File: src/rtl/seg7_mux_display.sv
// Multiplexed multi-digit 7-segment driver: hex decode, digit scanning, decimal points,
// leading-zero blanking and frame-synchronous (tear-free) display updates.
module seg7_mux_display #(
    parameter int NUM_DIGITS     = 4,
    parameter int REFRESH_DIV    = 100000,
    parameter bit SEG_ACTIVE_LOW = 1'b1,
    parameter bit AN_ACTIVE_LOW  = 1'b1
) (
    input  logic                    clk,
    input  logic                    rst_n,
    input  logic                    en,
    input  logic                    load,
    input  logic [4*NUM_DIGITS-1:0] value,
    input  logic [NUM_DIGITS-1:0]   dp_in,
    input  logic                    blank_lz,
    output logic [6:0]              seg,
    output logic                    dp,
    output logic [NUM_DIGITS-1:0]   an,
    output logic                    frame_tick
);

    localparam int PW = (REFRESH_DIV > 1) ? $clog2(REFRESH_DIV) : 1;
    localparam int IW = (NUM_DIGITS > 1) ? $clog2(NUM_DIGITS) : 1;

    localparam logic [PW-1:0]         PRESC_TC = PW'(REFRESH_DIV - 1);
    localparam logic [IW-1:0]         IDX_LAST = IW'(NUM_DIGITS - 1);
    // Inactive levels double as XOR masks that turn "1 = lit/on" into the board polarity.
    localparam logic [6:0]            SEG_OFF  = {7{SEG_ACTIVE_LOW}};
    localparam logic                  DP_OFF   = SEG_ACTIVE_LOW;
    localparam logic [NUM_DIGITS-1:0] AN_OFF   = {NUM_DIGITS{AN_ACTIVE_LOW}};

    logic [PW-1:0]           presc;
    logic [IW-1:0]           idx;
    logic                    presc_tc;
    logic                    wrap;

    logic [4*NUM_DIGITS-1:0] pend_val;
    logic [NUM_DIGITS-1:0]   pend_dp;
    logic                    pend_vld;
    logic [4*NUM_DIGITS-1:0] shown_val;
    logic [NUM_DIGITS-1:0]   shown_dp;

    logic [NUM_DIGITS-1:0]   zero_from;
    logic                    zero_run;
    logic [NUM_DIGITS-1:0]   an_sel;
    logic [3:0]              cur_nib;
    logic                    cur_dp;
    logic                    cur_blank;
    logic [6:0]              seg_lit;

    function automatic logic [6:0] hex_to_seg(input logic [3:0] nib);
        logic [6:0] s;
        case (nib)
            4'h0:    s = 7'h3F;
            4'h1:    s = 7'h06;
            4'h2:    s = 7'h5B;
            4'h3:    s = 7'h4F;
            4'h4:    s = 7'h66;
            4'h5:    s = 7'h6D;
            4'h6:    s = 7'h7D;
            4'h7:    s = 7'h07;
            4'h8:    s = 7'h7F;
            4'h9:    s = 7'h6F;
            4'hA:    s = 7'h77;
            4'hB:    s = 7'h7C;
            4'hC:    s = 7'h39;
            4'hD:    s = 7'h5E;
            4'hE:    s = 7'h79;
            default: s = 7'h71;
        endcase
        return s;
    endfunction

    assign presc_tc = en && (presc == PRESC_TC);
    assign wrap     = presc_tc && (idx == IDX_LAST);

    always_ff @(posedge clk or negedge rst_n) begin
        if (!rst_n) begin
            presc <= '0;
            idx   <= '0;
        end else if (en) begin
            if (presc == PRESC_TC) begin
                presc <= '0;
                idx   <= (idx == IDX_LAST) ? '0 : idx + 1'b1;
            end else begin
                presc <= presc + 1'b1;
            end
        end
    end

    // A load on the wrap edge lands in pending after the commit has already used the old copy.
    always_ff @(posedge clk or negedge rst_n) begin
        if (!rst_n) begin
            pend_val  <= '0;
            pend_dp   <= '0;
            pend_vld  <= 1'b0;
            shown_val <= '0;
            shown_dp  <= '0;
        end else begin
            if (wrap && pend_vld) begin
                shown_val <= pend_val;
                shown_dp  <= pend_dp;
            end
            if (load) begin
                pend_val <= value;
                pend_dp  <= dp_in;
                pend_vld <= 1'b1;
            end else if (wrap) begin
                pend_vld <= 1'b0;
            end
        end
    end

    // zero_from[k]: every shown nibble from digit k up to the leftmost digit is zero.
    always_comb begin
        zero_run  = 1'b1;
        zero_from = '0;
        for (int k = NUM_DIGITS - 1; k >= 0; k--) begin
            zero_run     = zero_run && (shown_val[4*k +: 4] == 4'h0);
            zero_from[k] = zero_run;
        end
    end

    always_comb begin
        an_sel    = '0;
        cur_nib   = 4'h0;
        cur_dp    = 1'b0;
        cur_blank = 1'b0;
        for (int k = 0; k < NUM_DIGITS; k++) begin
            if (idx == IW'(k)) begin
                an_sel[k] = 1'b1;
                cur_nib   = shown_val[4*k +: 4];
                cur_dp    = shown_dp[k];
                cur_blank = blank_lz && (k != 0) && zero_from[k];
            end
        end
    end

    assign seg_lit = hex_to_seg(cur_nib);

    always_ff @(posedge clk or negedge rst_n) begin
        if (!rst_n) begin
            seg        <= SEG_OFF;
            dp         <= DP_OFF;
            an         <= AN_OFF;
            frame_tick <= 1'b0;
        end else begin
            frame_tick <= wrap;
            if (en) begin
                an  <= an_sel ^ AN_OFF;
                seg <= cur_blank ? SEG_OFF : (seg_lit ^ SEG_OFF);
                dp  <= cur_dp ^ DP_OFF;
            end else begin
                an  <= AN_OFF;
                seg <= SEG_OFF;
                dp  <= DP_OFF;
            end
        end
    end

endmodule
File: config.mk
export PLATFORM = asap7
export DESIGN_NAME = seg7_mux_display
export DESIGN_NICKNAME = d
export VERILOG_FILES = /design/src/rtl/seg7_mux_display.sv
export SDC_FILE = /design/constraint.sdc
export NUM_CORES = 1
export LEC_CHECK = 0
export BUFFER_PORTS_ARGS = -buffer_cell BUFx2_ASAP7_75t_R
export CAP_MARGIN = 20
export CORE_ASPECT_RATIO = 0.9
export CORE_MARGIN = 1
export CORE_UTILIZATION = 50
export CORNER = TC
export CTS_CLUSTER_DIAMETER = 10
export DETAILED_ROUTE_END_ITERATION = 10
export MAX_ROUTING_LAYER = M5
export PLACE_DENSITY = 0.7
export RECOVER_POWER = 100
export SLEW_MARGIN = 20
export SYNTH_ARGS = -nofsm -noshare
export SYNTH_HDL_FRONTEND = slang
export SYNTH_SLANG_ARGS = --single-unit
File: constraint.sdc
# times in ps, capacitances in fF
create_clock -name clk -period 530 [get_ports clk]
set_input_delay 106 -clock clk [delete_from_list [all_inputs] [get_ports clk]]
set_output_delay 106 -clock clk [all_outputs]
set_load 1 [all_outputs]
---- Word level (Yosys, flattened, before mapping) ----
Memories as Yosys holds them, arrays and structs flattened.
Cells that the tools add are included.
word-level totals
  memories kept ........................... 1
  input bits .............................. 25
  bits in read-only memories .............. 112
  register bits ........................... 73
  logic and storage cells ................. 58
memories
  name             depth  width  read ports  clocked after Yosys merged registers in  write ports  line  source
  (no name shown)  16     7      1           0                                        0            53    case (nib)
cells by class
  reductions and logical operators ........ 14
  add/subtract/negate cells ............... 2
  bitwise logic cells ..................... 3
  mux-type cells .......................... 23
  equal/unequal tests ..................... 4
operators by type and width
  operator                                                                count
  4-bit two-way mux                                                       5
  17-bit by 1-bit adder with 17-bit output (second input constant)        1
  17-bit equality test (second input constant)                            1
  17-bit two-way mux                                                      1
  1-bit two-way mux                                                       14
  7-bit two-way mux                                                       2
  4-bit zero test                                                         3
  1-bit logical AND                                                       8
  7-bit NOT                                                               1
  2-bit equality test (second input constant)                             2
  4-bit NOT                                                               1
  2-bit by 1-bit adder with 2-bit output (second input constant)          1
  2-bit by 1-bit equality test with 1-bit output (second input constant)  1
  2-bit zero test                                                         1
  2-bit two-way mux                                                       1
  2-bit AND reduction                                                     1
  2-bit nonzero test                                                      1
  1-bit NOT                                                               1

---- Longest topological paths before layout ----
Gate-level depths: netlist of run 1.
  depth after elaboration ................. 9
  mapped depth ............................ 7
  mapped depth without buffers ............ 5

---- Worst setup path before layout of run 1 ----
OpenSTA, ideal clock, no wires.
  path kind ............................... input to register
  from .................................... input port en
  to ...................................... register shown_val[4]
  path buffers ............................ 2
  required time ........................... 502.6 ps
  path slack .............................. 213.0 ps
  data arrival time ....................... 289.6 ps
  setup time .............................. 27.4 ps
  cell stages on the path ................. 7
  cell sequence ........................... INVx2 OR4x1 BUFx6f OR5x1 BUFx2 AND2x2 AOI21x1
on the way
  word-level cells in the longest chain between the ends .. 3
RTL lines
  what                  line  source
  from (decl)           11    input logic en,
  1-bit logical AND     74    assign presc_tc = en && (presc == PRESC_TC);
  1-bit logical AND     75    assign wrap = presc_tc && (idx == IDX_LAST);
  1-bit logical AND     100   if (wrap && pend_vld) begin
  to (signal assigned)  101   shown_val <= pend_val;
  to (decl)             40    logic [4*NUM_DIGITS-1:0] shown_val;
Every way passes these cells.
A chain may end at the register's enable or synchronous reset.

---- Worst setup path in the final report of run 1 ----
  from .................................... register presc[3]
  to ...................................... register shown_val[12]
on the way
  word-level cells in the longest chain between the ends .. 4
RTL lines
  what                    line  source
  from (decl)             32    logic [PW-1:0] presc;
  from (signal assigned)  86    presc <= presc + 1'b1;
  17-bit equality test    74
  1-bit logical AND       74
  1-bit logical AND       75
  1-bit logical AND       100
Every way passes these cells.

==> flow_summary.toml, run 1 <==
[clock_tree]
cts_buffers = 9
ctsRootBufferMaster = "BUFx4"
holdBufCountCts = 0
clk_pin_slew_ps = 23
clock_latency_ps = 63
cts_tree = "done"
cts_setup_buffers = 0
cts.repair.resized = 0
clock-sinks = 73
cts_buffer_depth = 2
h-tree-depth = 3

[worst_setup_path]
start_kind = "register"
crit_fanout = 21
setup.worst_path.class = "register to register"
worst_ep_required_time_ps = 574
crit_arrival_ps = 400
end_kind = "register"
worstReg2RegStart = "presc[3]$_DFFE_PN0P_"
cp-startpoint = "presc[3]$_DFFE_PN0P_"

[placed_design]
portBuffers = 37
dp_slack_ps = 127
routabilityCongestion = 0.609
dp_hpwl_um = 618
dp.cells = 508

[final_layout]
drive_above_1_share_pct = 29.2
stdcell_count = 524
multi_input_area_um2 = 23.5
fill_cells = 564
n_antenna_cell = 0
post-route-util_pct = 59.2
nNetsFinal = 472
regArea_um2 = 27.7
final_cell_mix = "DFFASRHQNx1, TIEHIx1, BUFx2, INVx1, AND2x2"
syn_to_final_growth_pct = 16.2

[die]
die_area_um2 = 154
fp.coreArea_um2 = 106
dieWidth_um = 13.0
die_h_um = 11.9
boundaryPins = 38
initial_core_util_pct = 50.9
num_rows = 36

[routing]
vias = 3337
drt_pre_antenna_iters = 4
drc = 0
wl_um = 851
vias_per_cell = 6.37
antenna_left = 0
wl_per_cell_um = 1.62
drt_iter0_markers = 83

[yosys]
syn_avg_cell_area_um2 = 0.160
yosysWarnings = 1
synth_ff_type = "DFFASRHQNx1"
synth_top_area_share_pct = 51.3
synthCells = 337
synth_cell_types = 34
ys_seq_elements = 73
synthArstFlopShare_pct = 100
netlist_area_um2 = 54.0
synth_area_leader_cell = "DFFASRHQNx1"
synthTopCellsByArea = "DFFASRHQNx1, AND2x2, AOI21x1, NOR2x1, AO21x1"
yosysSeqAreaShare_pct = 51.3

[hold_path]
hp-class = "register to register"
worstHoldStart = "pend_dp[2]$_DFFE_PN0P_"

[grt]
grt_pass1_vias = 3098
track_usage_pct = 9.52
grt_pass1_wl_mm = 1.45
grt_max_degree = 42
overflow = 0

[sta]
finalMaxSlewViolations = 0
worst_pin_slew_ps = 175
hold_viol = 0
finalSetupTns_ps = 0
max_slew_margin_pct = 45.2
finalSetupViolCount = 0
fin_crit_ps = 357
finalWorstSetupSlack_ps = 173
period_share_pct = 67.3
clock.fmax_ghz = 2.80
rsz0062_at_grt = "no"
skew_ps = 4.16

[outcome]
status = "finished clean"

[pwr]
power_uw = 359
p_per_area_nw_per_um2 = 5720
p_leak_nw = 40.2
peakVddDrop_mv = 2.85

[job]
cap_violations = 0
[flip-flops by register name, summed over array words and instances, names as in the netlist, 2 cells and up]
register,count
shown_dp,4
pend_dp,4
idx,2
seg,7
an,4
presc,17
shown_val,16
pend_val,16
[logic make-up after synthesis]
family                     Yosys count  share of synthesized area, %
and+or+nand+nor                    117                          20.0
buffers and inverters               48                          5.19
DFF                                 73                          51.3
AOI/OAI and AO/OA                   82                          18.7
other                                1                        0.0810
adders and majority gates            1                         0.243
xor gates and xnor gates            15                          4.48
[cell type report]
class | count | area share, %
sequential | 73 | 44.1
tie | 73 | 5.09
clock buffer | 13 | 2.46
inverter | 34 | 2.37
tap | 72 | 3.35
timing repair buffer | 41 | 4.79
clock inverter | 3 | 0.418
multi-input combinational | 215 | 37.4
[layer usage]
layer / GRT usage [%] / routed length [um] / vias to the layer above
M1: - / - / 1302
M2: 18.5 / 360 / 1859
M3: 13.2 / 399 / 152
M4: 2.18 / 68 / 24
M5: 2.27 / 22 / 0
M6: - / 0 / 0
M7: - / 0 / -
[cells in the mapped netlist (2+ instances only)]
| library cell | number |
|---|---|
| AND2x2 | 33 |
| OR3x1 | 14 |
| NOR2x1 | 25 |
| OR5x1 | 6 |
| INVx1 | 33 |
| DFFASRHQNx1 | 73 |
| AND3x1 | 7 |
| XNOR2x2 | 10 |
| OAI21x1 | 5 |
| OA211x2 | 9 |
| AND5x1 | 2 |
| BUFx2 | 11 |
| AO211x2 | 7 |
| OA21x2 | 7 |
| AO21x1 | 24 |
| NAND2x1 | 11 |
| AO221x1 | 3 |
| OR4x1 | 12 |
| AOI211x1 | 6 |
| XOR2x2 | 4 |
| OR2x2 | 2 |
| AND4x1 | 3 |
| AOI21x1 | 19 |
[power breakdown]
| group | internal, mW | total [mW] | leakage, nW | switching (mW) |
|---|---|---|---|---|
| combinational | 0.0340 | 0.0664 | 24.4 | 0.0324 |
| sequential | 0.159 | 0.179 | 13.6 | 0.0202 |
| clock | 0.0555 | 0.113 | 2.23 | 0.0575 |
| total | 0.249 | 0.359 | 40.2 | 0.110 |
[worst max-delay path, stage by stage, from the launching register on]
cell	delay (ps)
DFFASRHQNx1	73
OR3x1	39
OR4x1	62
OR5x1	101
AND2x2	46
AOI21x1	13
[metrics by stage]
step / hold slack [ps] / area (um2)
finish: 56.5 / 62.7
global route: 54.5 / 62.7
CTS: 57.2 / 62.8
detailed placement: 59.5 / 61.0
global placement: 59.3 / 61.0
floorplan: 58.2 / 57.1
[path summary, 6_finish.rpt]
| check | to | slack, ps | depth (start not counted) |
|---|---|---|---|
| setup / recovery | shown_val[12]$_DFFE_PN0P_ | 173 | 5 |
| hold / removal | shown_dp[2]$_DFFE_PN0P_ | 56 | 1 |
| setup reg to reg | shown_val[12]$_DFFE_PN0P_ | 173 | 5 |
| hold reg to reg | shown_dp[2]$_DFFE_PN0P_ | 56 | 1 |
| max in group asynchronous | an[1]$_DFF_PN1_ | 323 | 2 |
| min in group asynchronous | pend_val[10]$_DFFE_PN0P_ | 70 | 1 |
(Power assumes the default switching activity.)
==> run 2, diff against run 1 <==
--- a/config.mk
+++ b/config.mk
@@ -5,6 +5,7 @@
 export SDC_FILE = /design/constraint.sdc
 export NUM_CORES = 1
 export LEC_CHECK = 0
+export ABC_AREA = 1
 export BUFFER_PORTS_ARGS = -buffer_cell BUFx2_ASAP7_75t_R
 export CAP_MARGIN = 20
 export CORE_ASPECT_RATIO = 0.9
@@ -14,7 +15,7 @@
 export CTS_CLUSTER_DIAMETER = 10
 export DETAILED_ROUTE_END_ITERATION = 10
 export MAX_ROUTING_LAYER = M5
-export PLACE_DENSITY = 0.7
+export PLACE_DENSITY = 0.69
 export RECOVER_POWER = 100
 export SLEW_MARGIN = 20
 export SYNTH_ARGS = -nofsm -noshare
==> constraint.sdc (replaced) <==
# times in ps, capacitances in fF
create_clock -name clk -period 340 [get_ports clk]
set_input_delay 68 -clock clk [delete_from_list [all_inputs] [get_ports clk]]
set_output_delay 68 -clock clk [all_outputs]
set_load 1 [all_outputs]
==> run 2 against run 1 <==
  * Clock skew rose by 1.0 ps
  * Sequential share of layout area fell by 4.5 points
  * Clock power increased by 47%
  * Final cell count rose by 19%
  * Global-route usage is essentially flat
  * Cell area increased by 11%
  * Sequential power increased by 43%
  * Core utilization fell by 0.52 points
  * First-iteration DRC count up 11%
  * Critical path depth up 2
  * Clock-buffer cell count down 2
==> flow_summary.toml, run 2 <==
[final_layout]
nNetsFinal = 570
fill_cells = 634
drive_above_1_share_pct = 21.1
final_cell_mix = "NOR2x1, INVx1, DFFASRHQNx1, TIEHIx1, BUFx2"
regMostFlops = "presc"
largest_register_ffs = 17
layout_commonest_cell = "NOR2x1"
n_antenna_cell = 0
reg_top3 = "presc x17, pend_val x16, shown_val x16"
postLayoutCellArea_um2 = 69.9
syn_to_final_growth_pct = 13.9

[clock_tree]
cts_tree = "done"
cts_buffer_depth = 2
cts_buffers = 9
holdBufCountCts = 0
clock_latency_ps = 65
h-tree-depth = 3
clk_pin_slew_ps = 25
cts_setup_buffers = 0
cts.repair.resized = 0
clock-sinks = 73
ctsRootBufferMaster = "BUFx4"

[grt]
overflow = 0
track_usage_pct = 9.56
grt_pass1_vias = 3527
grt_max_degree = 42
grt_pass1_wl_mm = 1.59

[sta]
max_slew_margin_pct = 45.6
period_share_pct = 93.1
finalSetupViolCount = 0
finalWorstSetupSlack_ps = 23.5
skew_ps = 5.18
rsz0062_at_grt = "no"
finalMaxSlewViolations = 0
finalSetupTns_ps = 0
fin_crit_ps = 317
worst_pin_slew_ps = 174
hold_viol = 0
clock.fmax_ghz = 3.16

[yosys]
syn_avg_cell_area_um2 = 0.141
synth_ff_type = "DFFASRHQNx1"
synthCells = 434
synth_top_area_share_pct = 45.1
synth_area_leader_cell = "DFFASRHQNx1"
synth_cell_types = 30
yosysSeqAreaShare_pct = 45.1
netlist_area_um2 = 61.3
synth.most_common_cell = "NOR2x1"
synthTopCellsByArea = "DFFASRHQNx1, NOR2x1, NOR3x1, INVx1, OA21x2"
yosys-top-cells-count = "NOR2x1, DFFASRHQNx1, INVx1"
yosysWarnings = 1
ys_seq_elements = 73
synthArstFlopShare_pct = 100

[placed_design]
routabilityCongestion = 0.587
dp_hpwl_um = 707
placed_cell_area_um2 = 68.6
portBuffers = 37
dp_slack_ps = 31.3

[routing]
vias = 3626
antenna_left = 0
wl_per_cell_um = 1.47
wl_um = 918
drc = 0
vias_per_cell = 5.79
drt_pre_antenna_iters = 3
drt_iter0_markers = 92

[worst_setup_path]
start_kind = "register"
crit_fanout = 41
cp-startpoint = "presc[3]$_DFFE_PN0P_"
worstReg2RegStart = "presc[3]$_DFFE_PN0P_"
crit_chain = "NOR2x1 -> NAND3x1 -> NOR2x2 -> NAND3x2 -> BUFx6f -> NOR3x1 -> NOR2x1"
crit_top_cell = "NOR2x1"
end_kind = "register"
worst_ep_required_time_ps = 387
crit_arrival_ps = 364
critPathSlowestCell = "DFFASRHQNx1"
max_stage_delay_ps = 71
setup.worst_path.class = "register to register"

[pwr]
p_per_area_nw_per_um2 = 7520
peakVddDrop_mv = 2.69
power_uw = 525
p_leak_nw = 51.0

[die]
boundaryPins = 38
initial_core_util_pct = 51.5
dieWidth_um = 13.7
fp.coreArea_um2 = 119
die_area_um2 = 171
die_h_um = 12.5
num_rows = 38

[outcome]
status = "finished clean"

[job]
cap_violations = 0

[hold_path]
hp-class = "primary input to asynchronous set/reset pin"
-- run 2: kinds of logic after synthesis --
group / count (synthesis) / share of synthesized area (%)
AO/OA/AOI/OAI: 87 / 14.7
XOR/XNOR: 10 / 2.62
buffers and inverters: 92 / 8.11
flip-flops: 73 / 45.1
other: 1 / 0.0713
AND/OR/NAND/NOR: 171 / 29.3
-- run 2: per-layer routing --
metal  vias up  part of all wire (%)  wire [um]  GRT usage [%]
M4          25                   6.3         58           3.14
M7           -                     0          0              -
M5           0                   2.1         19           1.98
M1        1508                     -          -              -
M6           0                     0          0              -
M3         119                    48        442           13.9
M2        1974                    43        397           17.1
-- run 2: worst paths after layout --
check	endpoint	slack [ps]	depth (start not counted)
setup / recovery	shown_val[8]$_DFFE_PN0P_	23	7
min in group clk	pend_dp[1]$_DFFE_PN0P_	19	2
max in group asynchronous	idx[1]$_DFFE_PN0P_	189	2
hold / removal	shown_val[13]$_DFFE_PN0P_	15	1
setup reg to reg	shown_val[8]$_DFFE_PN0P_	23	7
hold reg to reg	presc[11]$_DFFE_PN0P_	68	1
-- run 2: area by class of cell --
cell class	instances	area, um2	share of cell area [%]
tap	76	2.22	3.17
multi-input combinational	268	28.4	40.6
clock buffer	11	1.20	1.71
tie	73	3.19	4.57
inverter	75	3.32	4.76
clock inverter	5	0.467	0.668
sequential	73	27.7	39.6
timing repair buffer	45	3.41	4.88
-- run 2: critical path: cells and delay by family, from the launching register on --
family,cells,cell delay (ps)
buf+inv,1,42
simple gates,6,173
flops,1,71
-- run 2: power by group --
part / total (mW) / switching (mW) / internal (mW)
clock: 0.166 / 0.0947 / 0.0708
combinational: 0.103 / 0.0579 / 0.0451
sequential: 0.256 / 0.0216 / 0.235
-- run 2: metrics by stage --
step                util (%)  cells  hold WS (ps)
finish                  58.6    626          14.8
global placement        57.6    610          68.8
floorplan                  -    506          41.3
global route            58.6    626          13.1
CTS                     58.9    626          16.3
detailed placement      57.6    610          69.0
